--- src/rtl/multicycle_control_pkg.sv ---
// Shared constants for the multi-cycle RV64-subset controller: decoded
// opcodes, FSM state encoding and the ALU operand/operation select codes
// (the ALU control block uses the same encodings).
package multicycle_control_pkg;

    // Decoded opcodes (instr[6:0])
    localparam logic [6:0] R_TYPE = 7'b0110011;
    localparam logic [6:0] LD     = 7'b0000011;
    localparam logic [6:0] SD     = 7'b0100011;
    localparam logic [6:0] BEQ    = 7'b1100011;

    // Controller states, 4-bit encoding
    typedef logic [3:0] state_t;
    localparam state_t S_FETCH    = 4'd0;
    localparam state_t S_DECODE   = 4'd1;
    localparam state_t S_MEM_ADDR = 4'd2;
    localparam state_t S_MEM_RD   = 4'd3;
    localparam state_t S_MEM_WB   = 4'd4;
    localparam state_t S_MEM_WR   = 4'd5;
    localparam state_t S_EXEC_R   = 4'd6;
    localparam state_t S_R_WB     = 4'd7;
    localparam state_t S_BRANCH   = 4'd8;
    localparam state_t S_ILLEGAL  = 4'd9;

    // ALU operand A select
    localparam logic [1:0] SRCA_PC    = 2'b00;
    localparam logic [1:0] SRCA_OLDPC = 2'b01;
    localparam logic [1:0] SRCA_REGA  = 2'b10;

    // ALU operand B select
    localparam logic [1:0] SRCB_REGB = 2'b00;
    localparam logic [1:0] SRCB_FOUR = 2'b01;
    localparam logic [1:0] SRCB_IMM  = 2'b10;

    // ALU operation class
    localparam logic [1:0] ALUOP_ADD   = 2'b00;
    localparam logic [1:0] ALUOP_SUB   = 2'b01;
    localparam logic [1:0] ALUOP_FUNCT = 2'b10;

    // True for the two opcodes that go through the address-compute step
    function automatic logic is_mem_op(input logic [6:0] op);
        return (op == LD) || (op == SD);
    endfunction

endpackage

--- src/rtl/multicycle_control_retire_counter.sv ---
// Retired-instruction counter: CNT_W-bit enable counter, wraps modulo
// 2^CNT_W, cleared by the asynchronous active-high reset.
module retire_counter #(
    parameter int CNT_W = 32
) (
    input  logic             clk,
    input  logic             rst,
    input  logic             i_en,
    output logic [CNT_W-1:0] o_count
);

    logic [CNT_W-1:0] r_count;

    // Count one per enabled cycle; natural overflow provides the wrap
    always_ff @(posedge clk or posedge rst) begin
        if (rst) begin
            r_count <= '0;
        end else if (i_en) begin
            // NOTE: state registers use <= so every flop samples the pre-edge values.
            r_count <= r_count + {{(CNT_W-1){1'b0}}, 1'b1};
        end
    end

    assign o_count = r_count;

endmodule

--- src/rtl/multicycle_control.sv ---
// Multi-cycle main controller for the RV64 subset datapath (R-type, ld, sd,
// beq). Moore FSM with mem_ready-qualified strobes in the memory wait
// states; flags illegal opcodes and counts retired instructions.
module multicycle_control
    import multicycle_control_pkg::*;
#(
    parameter int CNT_W = 32
) (
    input  logic             clk,
    input  logic             reset,
    input  logic [6:0]       opcode,
    input  logic             zero,
    input  logic             mem_ready,
    output logic             PCWrite,
    output logic             PCWriteCond,
    output logic             PCSource,
    output logic             IorD,
    output logic             MemRead,
    output logic             MemWrite,
    output logic             IRWrite,
    output logic             MemtoReg,
    output logic             RegWrite,
    output logic [1:0]       ALUSrcA,
    output logic [1:0]       ALUSrcB,
    output logic [1:0]       ALUOp,
    output logic             illegal,
    output logic             instr_retired,
    output logic [CNT_W-1:0] retired_count
);

    state_t r_state;
    state_t w_next_state;

    // The branch decision (zero AND PCWriteCond) is made in the datapath
    logic w_unused_zero;
    assign w_unused_zero = zero;

    // State register; reset aborts whatever instruction is in flight
    always_ff @(posedge clk or posedge reset) begin
        if (reset) begin
            r_state <= S_FETCH;
        end else begin
            r_state <= w_next_state;
        end
    end

    // Next-state logic; mem_ready only matters in FETCH, MEM_RD and MEM_WR
    always_comb begin
        w_next_state = r_state;
        case (r_state)
            S_FETCH:    if (mem_ready) w_next_state = S_DECODE;
            S_DECODE: begin
                if (is_mem_op(opcode))    w_next_state = S_MEM_ADDR;
                else if (opcode == R_TYPE) w_next_state = S_EXEC_R;
                else if (opcode == BEQ)    w_next_state = S_BRANCH;
                else                       w_next_state = S_ILLEGAL;
            end
            S_MEM_ADDR: w_next_state = (opcode == LD) ? S_MEM_RD : S_MEM_WR;
            S_MEM_RD:   if (mem_ready) w_next_state = S_MEM_WB;
            S_MEM_WB:   w_next_state = S_FETCH;
            S_MEM_WR:   if (mem_ready) w_next_state = S_FETCH;
            S_EXEC_R:   w_next_state = S_R_WB;
            S_R_WB:     w_next_state = S_FETCH;
            S_BRANCH:   w_next_state = S_FETCH;
            S_ILLEGAL:  w_next_state = S_ILLEGAL;
            default:    w_next_state = S_FETCH;
        endcase
    end

    // Output decode per state; strobes and the retire pulse are held low during reset
    always_comb begin
        // NOTE: every output gets a default first so no path through the case infers a latch.
        PCWrite       = 1'b0;
        PCWriteCond   = 1'b0;
        PCSource      = 1'b0;
        IorD          = 1'b0;
        MemRead       = 1'b0;
        MemWrite      = 1'b0;
        IRWrite       = 1'b0;
        MemtoReg      = 1'b0;
        RegWrite      = 1'b0;
        ALUSrcA       = SRCA_PC;
        ALUSrcB       = SRCB_REGB;
        ALUOp         = ALUOP_ADD;
        illegal       = 1'b0;
        instr_retired = 1'b0;
        case (r_state)
            S_FETCH: begin
                MemRead = 1'b1;
                ALUSrcB = SRCB_FOUR;
                IRWrite = mem_ready;
                PCWrite = mem_ready;
            end
            S_DECODE: begin
                // Speculatively compute the branch target into ALUOut
                ALUSrcA = SRCA_OLDPC;
                ALUSrcB = SRCB_IMM;
            end
            S_MEM_ADDR: begin
                ALUSrcA = SRCA_REGA;
                ALUSrcB = SRCB_IMM;
            end
            S_MEM_RD: begin
                IorD    = 1'b1;
                MemRead = 1'b1;
            end
            S_MEM_WB: begin
                RegWrite      = 1'b1;
                MemtoReg      = 1'b1;
                instr_retired = 1'b1;
            end
            S_MEM_WR: begin
                IorD          = 1'b1;
                MemWrite      = 1'b1;
                instr_retired = mem_ready;
            end
            S_EXEC_R: begin
                ALUSrcA = SRCA_REGA;
                ALUSrcB = SRCB_REGB;
                ALUOp   = ALUOP_FUNCT;
            end
            S_R_WB: begin
                RegWrite      = 1'b1;
                instr_retired = 1'b1;
            end
            S_BRANCH: begin
                ALUSrcA       = SRCA_REGA;
                ALUSrcB       = SRCB_REGB;
                ALUOp         = ALUOP_SUB;
                PCWriteCond   = 1'b1;
                PCSource      = 1'b1;
                instr_retired = 1'b1;
            end
            S_ILLEGAL: begin
                illegal = 1'b1;
            end
            default: ;
        endcase
        if (reset) begin
            PCWrite       = 1'b0;
            PCWriteCond   = 1'b0;
            IRWrite       = 1'b0;
            RegWrite      = 1'b0;
            MemWrite      = 1'b0;
            MemRead       = 1'b0;
            instr_retired = 1'b0;
        end
    end

    retire_counter #(
        .CNT_W (CNT_W)
    ) u_retire_counter (
        .clk     (clk),
        .rst     (reset),
        .i_en    (instr_retired),
        .o_count (retired_count)
    );

endmodule

--- config.mk ---
export PLATFORM = ihp-sg13g2
export DESIGN_NAME = multicycle_control
export DESIGN_NICKNAME = d
export VERILOG_FILES = /design/src/rtl/multicycle_control_pkg.sv /design/src/rtl/multicycle_control_retire_counter.sv /design/src/rtl/multicycle_control.sv
export SDC_FILE = /design/constraint.sdc
export NUM_CORES = 1
export LEC_CHECK = 0
export BUFFER_PORTS_ARGS = -buffer_cell sg13g2_buf_4
export CORE_AREA = 20 20 111 114
export DETAILED_ROUTE_END_ITERATION = 10
export DIE_AREA = 0 0 131 134
export PLACE_DENSITY = 0.7
export SLEW_MARGIN = 30
export SYNTH_ARGS = -nofsm -noshare
export SYNTH_HDL_FRONTEND = slang
export SYNTH_SLANG_ARGS = --single-unit
export TNS_END_PERCENT = 100
--- constraint.sdc ---
create_clock -name clk -period 2.3 [get_ports clk]
set_input_delay 0.115 -clock clk [delete_from_list [all_inputs] [get_ports clk]]
set_output_delay 0.115 -clock clk [all_outputs]
set_load 0.02 [all_outputs]
==> results.md, run 1 <==
* WS Path Type: register to register
* Top Ports at 60
* Post-synthesis simple-gate area fraction at 28.0%
* Layout filler cell count at between 400 and 500
* Dpl ws at 0.760 ns
* Die H at 134 um
* Critical path data arrival time at between 1.5 and 2 ns
* RSZ-0062 raised after global routing: no
* Number of global-route vias before repair at roughly 1700
* Yosys top cell by area: dfrbpq_1
* Top_reg_cell synth: dfrbpq_1
* CTS buffer count at 9
* Ys Warns at 1
* First-pass DRT Iterations at 4
* Setup bufs post-CTS at 0
* Max Cap Viol at 0
* Status: finished clean
* Final WS setup at between 0.7 and 0.8 ns
* Main combinational cell family by area after synthesis: simple AND/OR/NAND/NOR gates
* Xor/xnor share of the synthesized area at between 10% and 20%
* VDD IR-drop max at ~3000 uV
* DR DRC count at 0
* Post-synthesis compound-gate area fraction at 5.38%
* Via count at 1670
* Synth top area cells: dfrbpq_1, xnor2_1, nand2_1, xor2_1, nand4_1
* Seq cells post-synth at 36
* Final Max Slew Viols at 0
* Buf/Inv on CP at 1
* Min Tclk post-route at ~1.5 ns
* Rows at 24
* Total track usage at 5.89%
* Synth top area share at 48.4%
* CTS root buf: buf_4
* Drt wl/cell at between 20 and 30 um
* Post-DR vias/cell at 5.90
* Dpl hpwl at roughly 5700 um
* Placeable core area at between 8000 and 9000 um2
* Top Family by Delay on Critical Path: simple AND/OR/NAND/NOR gates
* PortBufs at between 50 and 60
* Setup TNS at 0 ns
* Worst Max-Slew Pin Slew at 0.365 ns
* CTS hold repair buffers at 0
* Power Dens Cells at between 300 and 400 nW/um2
* Largest net degree at the start of global routing at 9
* Total grt overflow at 0
* Clk buf depth at 2
* Initial antenna violation count at 0
* Clk slew on worst S/H paths at roughly 0.050 ns
* Area delta synth->final at 25.9%
* Final Setup Violations at 0
* Net Count, Synth at 221
* Register area at about 1800 um2
* Iter 0 DRT Violations at between 100 and 150
* Fin crit share at roughly two thirds
* Final instance area at between 4000 and 5000 um2
* Final Hold Viols at 0
* Slew margin rel. at 85.4%
* Synth unique cells at 31
* Sequential element share of the synthesized area at between 40% and 50%
* Area taken by multi-input logic gates at 1680 um2
* CTS Sinks at 36
* Startpoint Class: register
* CP peak stage delay at 0.28 ns
* Nets at around 300
* Required time of the critical path at around 2.4 ns
* Routed WL at between 7000 and 8000 um
* First-pass GRT wire length at between 10000 and 15000 um
* CP Cell Sequence: nand4_1 -> or4_1 -> a21oi_2 -> buf_1 -> and4_1 -> xor2_1
* Mux cell area share after synthesis at 0%
* Ant. Diodes at 0
* Die Wd at 131 um
* Crit Path Max Fanout at 8
* Most common cell in the netlist: dfrbpq_1
* Htree depth at 3
* Max-fanout violation count at 0
* Share of cells above drive strength 1 at between 20% and 30%
* Syn avg cell area at roughly 17 um2
* Die area at ~18000 um2
* Count of cells resized by post-cts repair at 0
* Initial Util at between 40% and 50%
* GP Congestion at roughly 0.52
* CP max stage cell: nand4_1
* Placed Area at 4430 um2
* Lkg Pwr at around 0.26 uW
* Class of the worst hold path: input port to register
* CTS tree: done
* Clock Skews at between 0.008 and 0.009 ns
* Tapcell Cnt at 0
* Synth cell count leaders: dfrbpq_1, xnor2_1, nand2_1
* Critical Path Sink Type: register
* Post-synthesis instance area at about 3600 um2
* Cells after synthesis at 210
* Routed Antenna Nets at 0
* Worst-skew pair later-pin latency at around 0.23 ns
* Fmax at around 650 MHz
## worst register-to-register path: stages (launching register included)
cell,delay [ns]
dfrbpq_1,0.25
nand4_1,0.28
or4_1,0.27
a21oi_2,0.16
buf_1,0.18
and4_1,0.17
xor2_1,0.11
## cells in the final DEF, fill, tap and decap left out, drive strengths merged
cell type and n:
a21o 4, a21oi 5, a22oi 2, and2 6
and3 7, and4 5, buf 79, dfrbpq 36
inv 15, nand2 20, nand2b 4, nand3 10
nand3b 1, nand4 11, nor2 10, nor2b 3
nor3 10, nor4 9, o21ai 8, or2 4
or3 1, or4 1, xnor2 22, xor2 10
## registers in the layout (all words and copies together) (netlist names)
name                      count
r_state                       4
u_retire_counter.o_count     32
## area by class of cell
type | count | area share [%]
multi-input cells | 153 | 36.6
clock inverters | 4 | 0.475
repair buffers | 70 | 20.3
flip-flops and latches | 36 | 38.4
clock buffers | 9 | 2.85
inverters | 11 | 1.34
## metal layers
metal / wire length, um / up-vias / GRT usage, %
Metal5: 0 / - / 0
Metal2: 3970 / 754 / 15.8
Metal1: - / 900 / -
Metal4: 111 / 0 / 0.0549
Metal3: 3080 / 16 / 8.71
## per-stage QoR
| stage | util, % | instances | hold WS [ns] | power, uW |
|---|---|---|---|---|
| after floorplan | - | 210 | 0.280 | 1190 |
| after global placement | 53.9 | 270 | 0.275 | 1380 |
| after detailed placement | 53.9 | 270 | 0.277 | 1390 |
| after CTS | 55.7 | 283 | 0.121 | 1690 |
| after global routing | 55.7 | 283 | 0.119 | 1750 |
| final | 55.7 | 283 | 0.128 | 1670 |
## cell families (layout without fill, tap and decap cells)
kind of cell | count (synthesis) | in the layout
flops | 36 | 36
buf+inv | 21 | 94
simple gates | 102 | 102
compound gates | 19 | 19
xor+xnor | 32 | 32
## path summary, 6_finish.rpt
check	cells past startpoint	slack [ns]	from	end
min reg2reg	1	0.29	u_retire_counter.o_count[31]	u_retire_counter.o_count[31]
min in group asynchronous	2	0.22	reset	r_state[0]
max	6	0.76	u_retire_counter.o_count[0]	u_retire_counter.o_count[30]
max reg2reg	6	0.76	u_retire_counter.o_count[0]	u_retire_counter.o_count[30]
max in group asynchronous	4	1.56	reset	u_retire_counter.o_count[3]
min	4	0.13	opcode[4]	r_state[2]
## power breakdown
| group | switching [uW] | internal, uW |
|---|---|---|
| combinational | 215 | 185 |
| sequential | 53.9 | 920 |
| clock | 151 | 149 |
| total | 420 | 1250 |
Note: power is estimated with default switching activity, not from simulation.
==> inputs of run 2 (changes only) <==
--- a/config.mk
+++ b/config.mk
@@ -5,11 +5,12 @@
 export SDC_FILE = /design/constraint.sdc
 export NUM_CORES = 1
 export LEC_CHECK = 0
+export ABC_AREA = 1
 export BUFFER_PORTS_ARGS = -buffer_cell sg13g2_buf_4
-export CORE_AREA = 20 20 111 114
+export CORE_AREA = 20 20 108 111
 export DETAILED_ROUTE_END_ITERATION = 10
-export DIE_AREA = 0 0 131 134
-export PLACE_DENSITY = 0.7
+export DIE_AREA = 0 0 128 131
+export PLACE_DENSITY = 0.73
 export SLEW_MARGIN = 30
 export SYNTH_ARGS = -nofsm -noshare
 export SYNTH_HDL_FRONTEND = slang
==> constraint.sdc (replaced) <==
create_clock -name clk -period 1.4 [get_ports clk]
set_input_delay 0.07 -clock clk [delete_from_list [all_inputs] [get_ports clk]]
set_output_delay 0.07 -clock clk [all_outputs]
set_load 0.02 [all_outputs]
==> results.md, run 2 <==
* CTS hold repair buffers at 0
* Lkg Pwr at about 0.22 uW
* Number of global-route vias before repair at ~1700
* Final hold slack at 0.102 ns
* First-pass DRT Iterations at 4
* Final Hold Viols at 0
* Ys Warns at 1
* Largest net degree at the start of global routing at 9
* Fin crit share at between 90% and 100%
* Sequential element share of the synthesized area at a little over half
* Synth cell count leaders: dfrbpq_1, inv_1, nand2_1
* Tapcell Cnt at 0
* Synth top area cells: dfrbpq_1, xnor2_1, nand2_1, inv_1, nand3_1
* Worst Max-Slew Pin Slew at approximately 0.30 ns
* Final WS setup at 0.140 ns
* Post-DR vias/cell at 5.18
* Startpoint Class: register
* Layout filler cell count at slightly above 400
* Dpl hpwl at about 5400 um
* Status: finished clean
* GP Congestion at between 0.5 and 0.6
* Share of cells above drive strength 1 at between 30% and 40%
* Total grt overflow at 0
* Final Setup Violations at 0
* Via count at approximately 1500
* Routed Antenna Nets at 0
* Max-fanout violation count at 0
* R2r endpoint: u_retire_counter.o_count[31]
* Cells after synthesis at between 200 and 250
* Top_reg_cell synth: dfrbpq_1
* Clk slew on worst S/H paths at approximately 0.040 ns
* Commonest non-fill, non-tap cells in the layout: buf_4, dfrbpq_1, inv_1
* Power Dens Cells at 608 nW/um2
* Worst-skew pair later-pin latency at roughly 0.22 ns
* CTS Sinks at 36
* CP endpoint: u_retire_counter.o_count[31]
* Most common cell in the netlist: dfrbpq_1
* Class of the worst hold path: input port to async pin
* Die area at between 15000 and 20000 um2
* FF-to-FF path depth at 9
* Largest register FFs at 32
* First-pass GRT wire length at 10800 um
* Max Cap Viol at 0
* Rows at 23
* Syn avg cell area at ~16 um2
* Placeable core area at about 7600 um2
* CTS buffer count at 9
* Htree depth at 3
* Critical Path Sink Type: register
* PortBufs at 58
* Min Tclk post-route at between 1 and 1.5 ns
* Area delta synth->final at 33.8%
* Synth unique cells at 27
* Post-synthesis instance area at between 3000 and 4000 um2
* Fmax at 794 MHz
* Routed WL at between 6000 and 7000 um
* Initial Util at between 40% and 50%
* RR Startpoint: r_state[3]
* Yosys top cell by area: dfrbpq_1
* Die Wd at approximately 130 um
* VDD IR-drop max at around 12000 uV
* Drt wl/cell at between 20 and 25 um
* Total track usage at between 5 and 6%
* Nets at ~300
* Most common cell after layout, fill and taps aside: buf_4
* Clk buf depth at 2
* CTS tree: done
* Required time of the critical path at approximately 1.5 ns
* Die H at 131 um
* Seq cells post-synth at 36
* Top Ports at 60
* Crit Path Max Fanout at 4
* Final Max Slew Viols at 0
* CP startpoint: r_state[3]
* Iter 0 DRT Violations at 66
* Synth top area share at approximately 52%
* Dpl ws at ~0.096 ns
* Critical path data arrival time at ~1.4 ns
* Initial antenna violation count at 0
* Clock Skews at between 0.006 and 0.007 ns
* WS Path Type: register to register
* Net Count, Synth at 219
* CTS root buf: buf_4
* Slew margin rel. at roughly nine tenths
* DR DRC count at 0
* Worst reg-to-reg setup slack at between 0.1 and 0.15 ns
* Ant. Diodes at 0
run 2: routing by layer:
metal	vias up	wire [um]	share of wire (%)	track usage [%]
Metal5	-	0	0	0
Metal4	0	62	0.94	0
Metal2	656	3670	56	15.0
Metal3	6	2870	44	8.90
Metal1	865	-	-	-
run 2: through the flow:
step | instances | instance area, um2 | setup TNS, ns | total power (uW) | util, %
floorplan | 208 | 3370 | 0 | 1930 | -
global placement | 279 | 4310 | 0 | 2250 | 56.4
detailed placement | 279 | 4310 | 0 | 2270 | 56.4
CTS | 292 | 4460 | 0 | 2760 | 58.4
global route | 295 | 4510 | -0.000532 | 2870 | 59.1
finish | 295 | 4510 | 0 | 2740 | 59.1
run 2: worst min path at each step:
stage	from	end	slack [ns]	cells after the start
3_5_place_dp	u_retire_counter.o_count[14]	u_retire_counter.o_count[14]	0.29	1
6_report	reset	r_state[2]	0.10	2
5_1_grt	reset	r_state[2]	0.1	2
2_1_floorplan	reset	MemWrite	0.20	1
4_1_cts	reset	r_state[2]	0.09	2
3_3_place_gp	u_retire_counter.o_count[25]	u_retire_counter.o_count[25]	0.28	2
run 2: critical path, stage by stage (launching register included):
cell and delay (ns):
dfrbpq_1 0.23, inv_2 0.06, nor2_2 0.07, nand3_1 0.11, nand3_1 0.11, nand3_1 0.10, buf_4 0.10, nor4_2 0.18
nand4_1 0.13, nand2_1 0.05
run 2: area by class of cell:
class	count	area (um2)	area share (%)
Inverter	31	180	3.98
Sequential cell	36	1770	39.2
Clock inverter	4	21.8	0.483
Multi-Input combinational cell	138	1420	31.6
Clock buffer	9	131	2.90
Timing Repair Buffer	77	989	21.9
run 2: power breakdown:
group | switching, uW | total (uW) | internal, uW
registers | 52.4 | 1550 | 1490
logic | 379 | 709 | 330
clock network | 247 | 491 | 244
total | 678 | 2740 | 2070
run 2: what timing repair did:
action | CTS | global route
resized for setup | 0 | 8
setup buffers | 0 | 3
endpoints found under the setup margin | 0 | 12
run 2: cell families after synthesis:
group	after synthesis	share of synthesized area (%)
and+or+nand+nor	92	25.2
xor gates and xnor gates	24	10.3
buffers and inverters	34	5.92
AOI/OAI and AO/OA	22	6.29
DFF	36	52.3
==> inputs of run 3 (changes only) <==
--- a/config.mk
+++ b/config.mk
@@ -5,12 +5,11 @@
 export SDC_FILE = /design/constraint.sdc
 export NUM_CORES = 1
 export LEC_CHECK = 0
-export ABC_AREA = 1
 export BUFFER_PORTS_ARGS = -buffer_cell sg13g2_buf_4
-export CORE_AREA = 20 20 108 111
+export CORE_AREA = 20 20 111 114
 export DETAILED_ROUTE_END_ITERATION = 10
-export DIE_AREA = 0 0 128 131
-export PLACE_DENSITY = 0.73
+export DIE_AREA = 0 0 131 134
+export PLACE_DENSITY = 0.72
 export SLEW_MARGIN = 30
 export SYNTH_ARGS = -nofsm -noshare
 export SYNTH_HDL_FRONTEND = slang
==> results.md, run 3 (synthesis gave the netlist of run 1 again) <==
* Status: finished clean
* Drt wl/cell at between 20 and 25 um
* Clk buf depth at 2
* Internal power at 2090 uW
* Max-fanout violation count at 0
* First-pass GRT wire length at 11400 um
* Critical path data arrival time at between 1 and 1.5 ns
* Most frequent CP cell: nand4_1
* Via count at around 1700
* Dpl hpwl at ~5700 um
* Lkg Pwr at approximately 0.25 uW
* Reported net switching power at between 600 and 700 uW
* RSZ-0062 raised after global routing: no
* GP Congestion at about 0.53
* Die area at about 18000 um2
* Fin crit share at around 90%
* Clock Skews at 0.00283 ns
* Nets at about 310
* Placed Area at 4600 um2
* Ant. Diodes at 0
* Startpoint Class: register
* Top Ports at 60
* Max Cap Viol at 0
* DR DRC count at 0
* Combinational power share at roughly a quarter
* Final instance area at roughly 4800 um2
* Count of cells resized by post-cts repair at 0
* Largest net degree at the start of global routing at 9
* Placeable core area at around 8200 um2
* Largest register FFs at 32
* WP depth at 6
* Crit Path Max Fanout at 8
* Routed Antenna Nets at 0
* Die H at around 130 um
* Clock power frac at approximately 17%
* CP endpoint: u_retire_counter.o_count[24]
* Worst Max-Slew Pin Slew at roughly 0.31 ns
* Total track usage at about 5.9%
* CP max stage cell: or4_1
* Final Hold Viols at 0
* FF-to-FF path depth at 6
* First-pass DRT Iterations at 4
* Final core occ at slightly below 60%
* Worst reg-to-reg setup slack at approximately 0.12 ns
* Required time of the critical path at between 1.5 and 2 ns
* CP Cell Sequence: nand4_1 -> or4_1 -> a21oi_2 -> buf_8 -> nand4_1 -> xnor2_1
* CTS tree: done
* Rows at 24
* Area delta synth->final at 31.1%
* Class of the worst hold path: input port to register
* CP peak stage delay at approximately 0.25 ns
* Fmax at roughly 800 MHz
* RR Startpoint: u_retire_counter.o_count[2]
* Commonest non-fill, non-tap cells in the layout: buf_4, dfrbpq_1, buf_1
* Total grt overflow at 0
* Setup TNS at 0 ns
* Most common cell after layout, fill and taps aside: buf_4
* Final Max Slew Viols at 0
* Seq pwr share at between 50 and 60%
* CTS Sinks at 36
* Initial antenna violation count at 0
* Tapcell Cnt at 0
* CP startpoint: u_retire_counter.o_count[2]
* Initial Util at roughly 44%
* CTS root buf: buf_4
* Clk slew on worst S/H paths at around 0.04 ns
* VDD IR-drop max at approximately 4300 uV
* Slew margin rel. at about 90%
* Setup bufs post-CTS at 0
* Final hold slack at around 0.10 ns
* R2r endpoint: u_retire_counter.o_count[24]
* Iter 0 DRT Violations at between 80 and 90
* CTS buffer count at 9
* PortBufs at between 50 and 60
* Die Wd at between 100 and 150 um
* Buf/Inv on CP at 1
* Worst-skew pair later-pin latency at around 0.22 ns
* Post-DR vias/cell at about 5.5
* Min Tclk post-route at around 1.3 ns
* CTS hold repair buffers at 0
* Routed WL at 7030 um
* Htree depth at 3
* Sw frac at approximately a quarter
* WS Path Type: register to register
* Critical Path Sink Type: register
* Final Setup Violations at 0
* Number of global-route vias before repair at between 1500 and 2000
* Power Dens Cells at 579 nW/um2
* Share of cells above drive strength 1 at between 20% and 30%
* Top Family by Delay on Critical Path: simple AND/OR/NAND/NOR gates
[run 3: cell types whose count changed in the layout (fill, tap and decap cells not counted), moves of 6 or more]
| cell | previous run | this run |
|---|---|---|
| a21oi_1 | 12 | 4 |
| nand4_1 | 4 | 11 |
| nand2_2 | 6 | 0 |
| nor2_1 | 16 | 8 |
| nor3_1 | 2 | 9 |
| inv_1 | 31 | 14 |
| buf_1 | 17 | 27 |
[run 3: how the worst min path moves through the flow]
stage	startpoint	end	slack (ns)	cells after the start
after floorplan	reset	PCWriteCond	0.20	1
after global placement	u_retire_counter.o_count[31]	u_retire_counter.o_count[31]	0.27	1
after detailed placement	u_retire_counter.o_count[31]	u_retire_counter.o_count[31]	0.27	1
after CTS	opcode[4]	r_state[2]	0.09	4
after global routing	opcode[4]	r_state[2]	0.09	4
final	opcode[4]	r_state[2]	0.10	4
[run 3: layer usage]
layer / wire, um / vias up / track usage, %
Metal5: 9 / - / 0
Metal4: 39 / 2 / 0
Metal3: 3080 / 12 / 8.87
Metal2: 3890 / 707 / 15.7
Metal1: - / 934 / -
[run 3: metrics by stage]
step | instances | total power (uW) | setup slack (ns)
3_5_place_dp | 289 | 2310 | 0.0953
5_1_grt | 302 | 2910 | 0.00758
6_report | 302 | 2770 | 0.116
2_1_floorplan | 210 | 1960 | 0.102
4_1_cts | 302 | 2790 | 0.0856
3_3_place_gp | 289 | 2300 | 0.128
[run 3: worst min-delay path: stages]
cell and delay, ns:
buf_4 0.06, nor2b_1 0.07, o21ai_1 0.04, o21ai_1 0.05
[run 3: area by class of cell]
type                            count  area (um2)
Inverter                           11        61.7
Clock buffer                        9         131
Fill cell                         450        3450
Multi-Input combinational cell    153        1710
Timing Repair Buffer               89        1090
Clock inverter                      4        21.8
Sequential cell                    36        1760
[run 3: power by group through the flow]
stage	Clock (uW)	Combinational [uW]	Sequential (uW)
floorplan	0	332	1630
global placement	0	728	1580
CTS	490	738	1560
detailed placement	0	734	1580
global route	533	805	1570
finish	474	730	1560
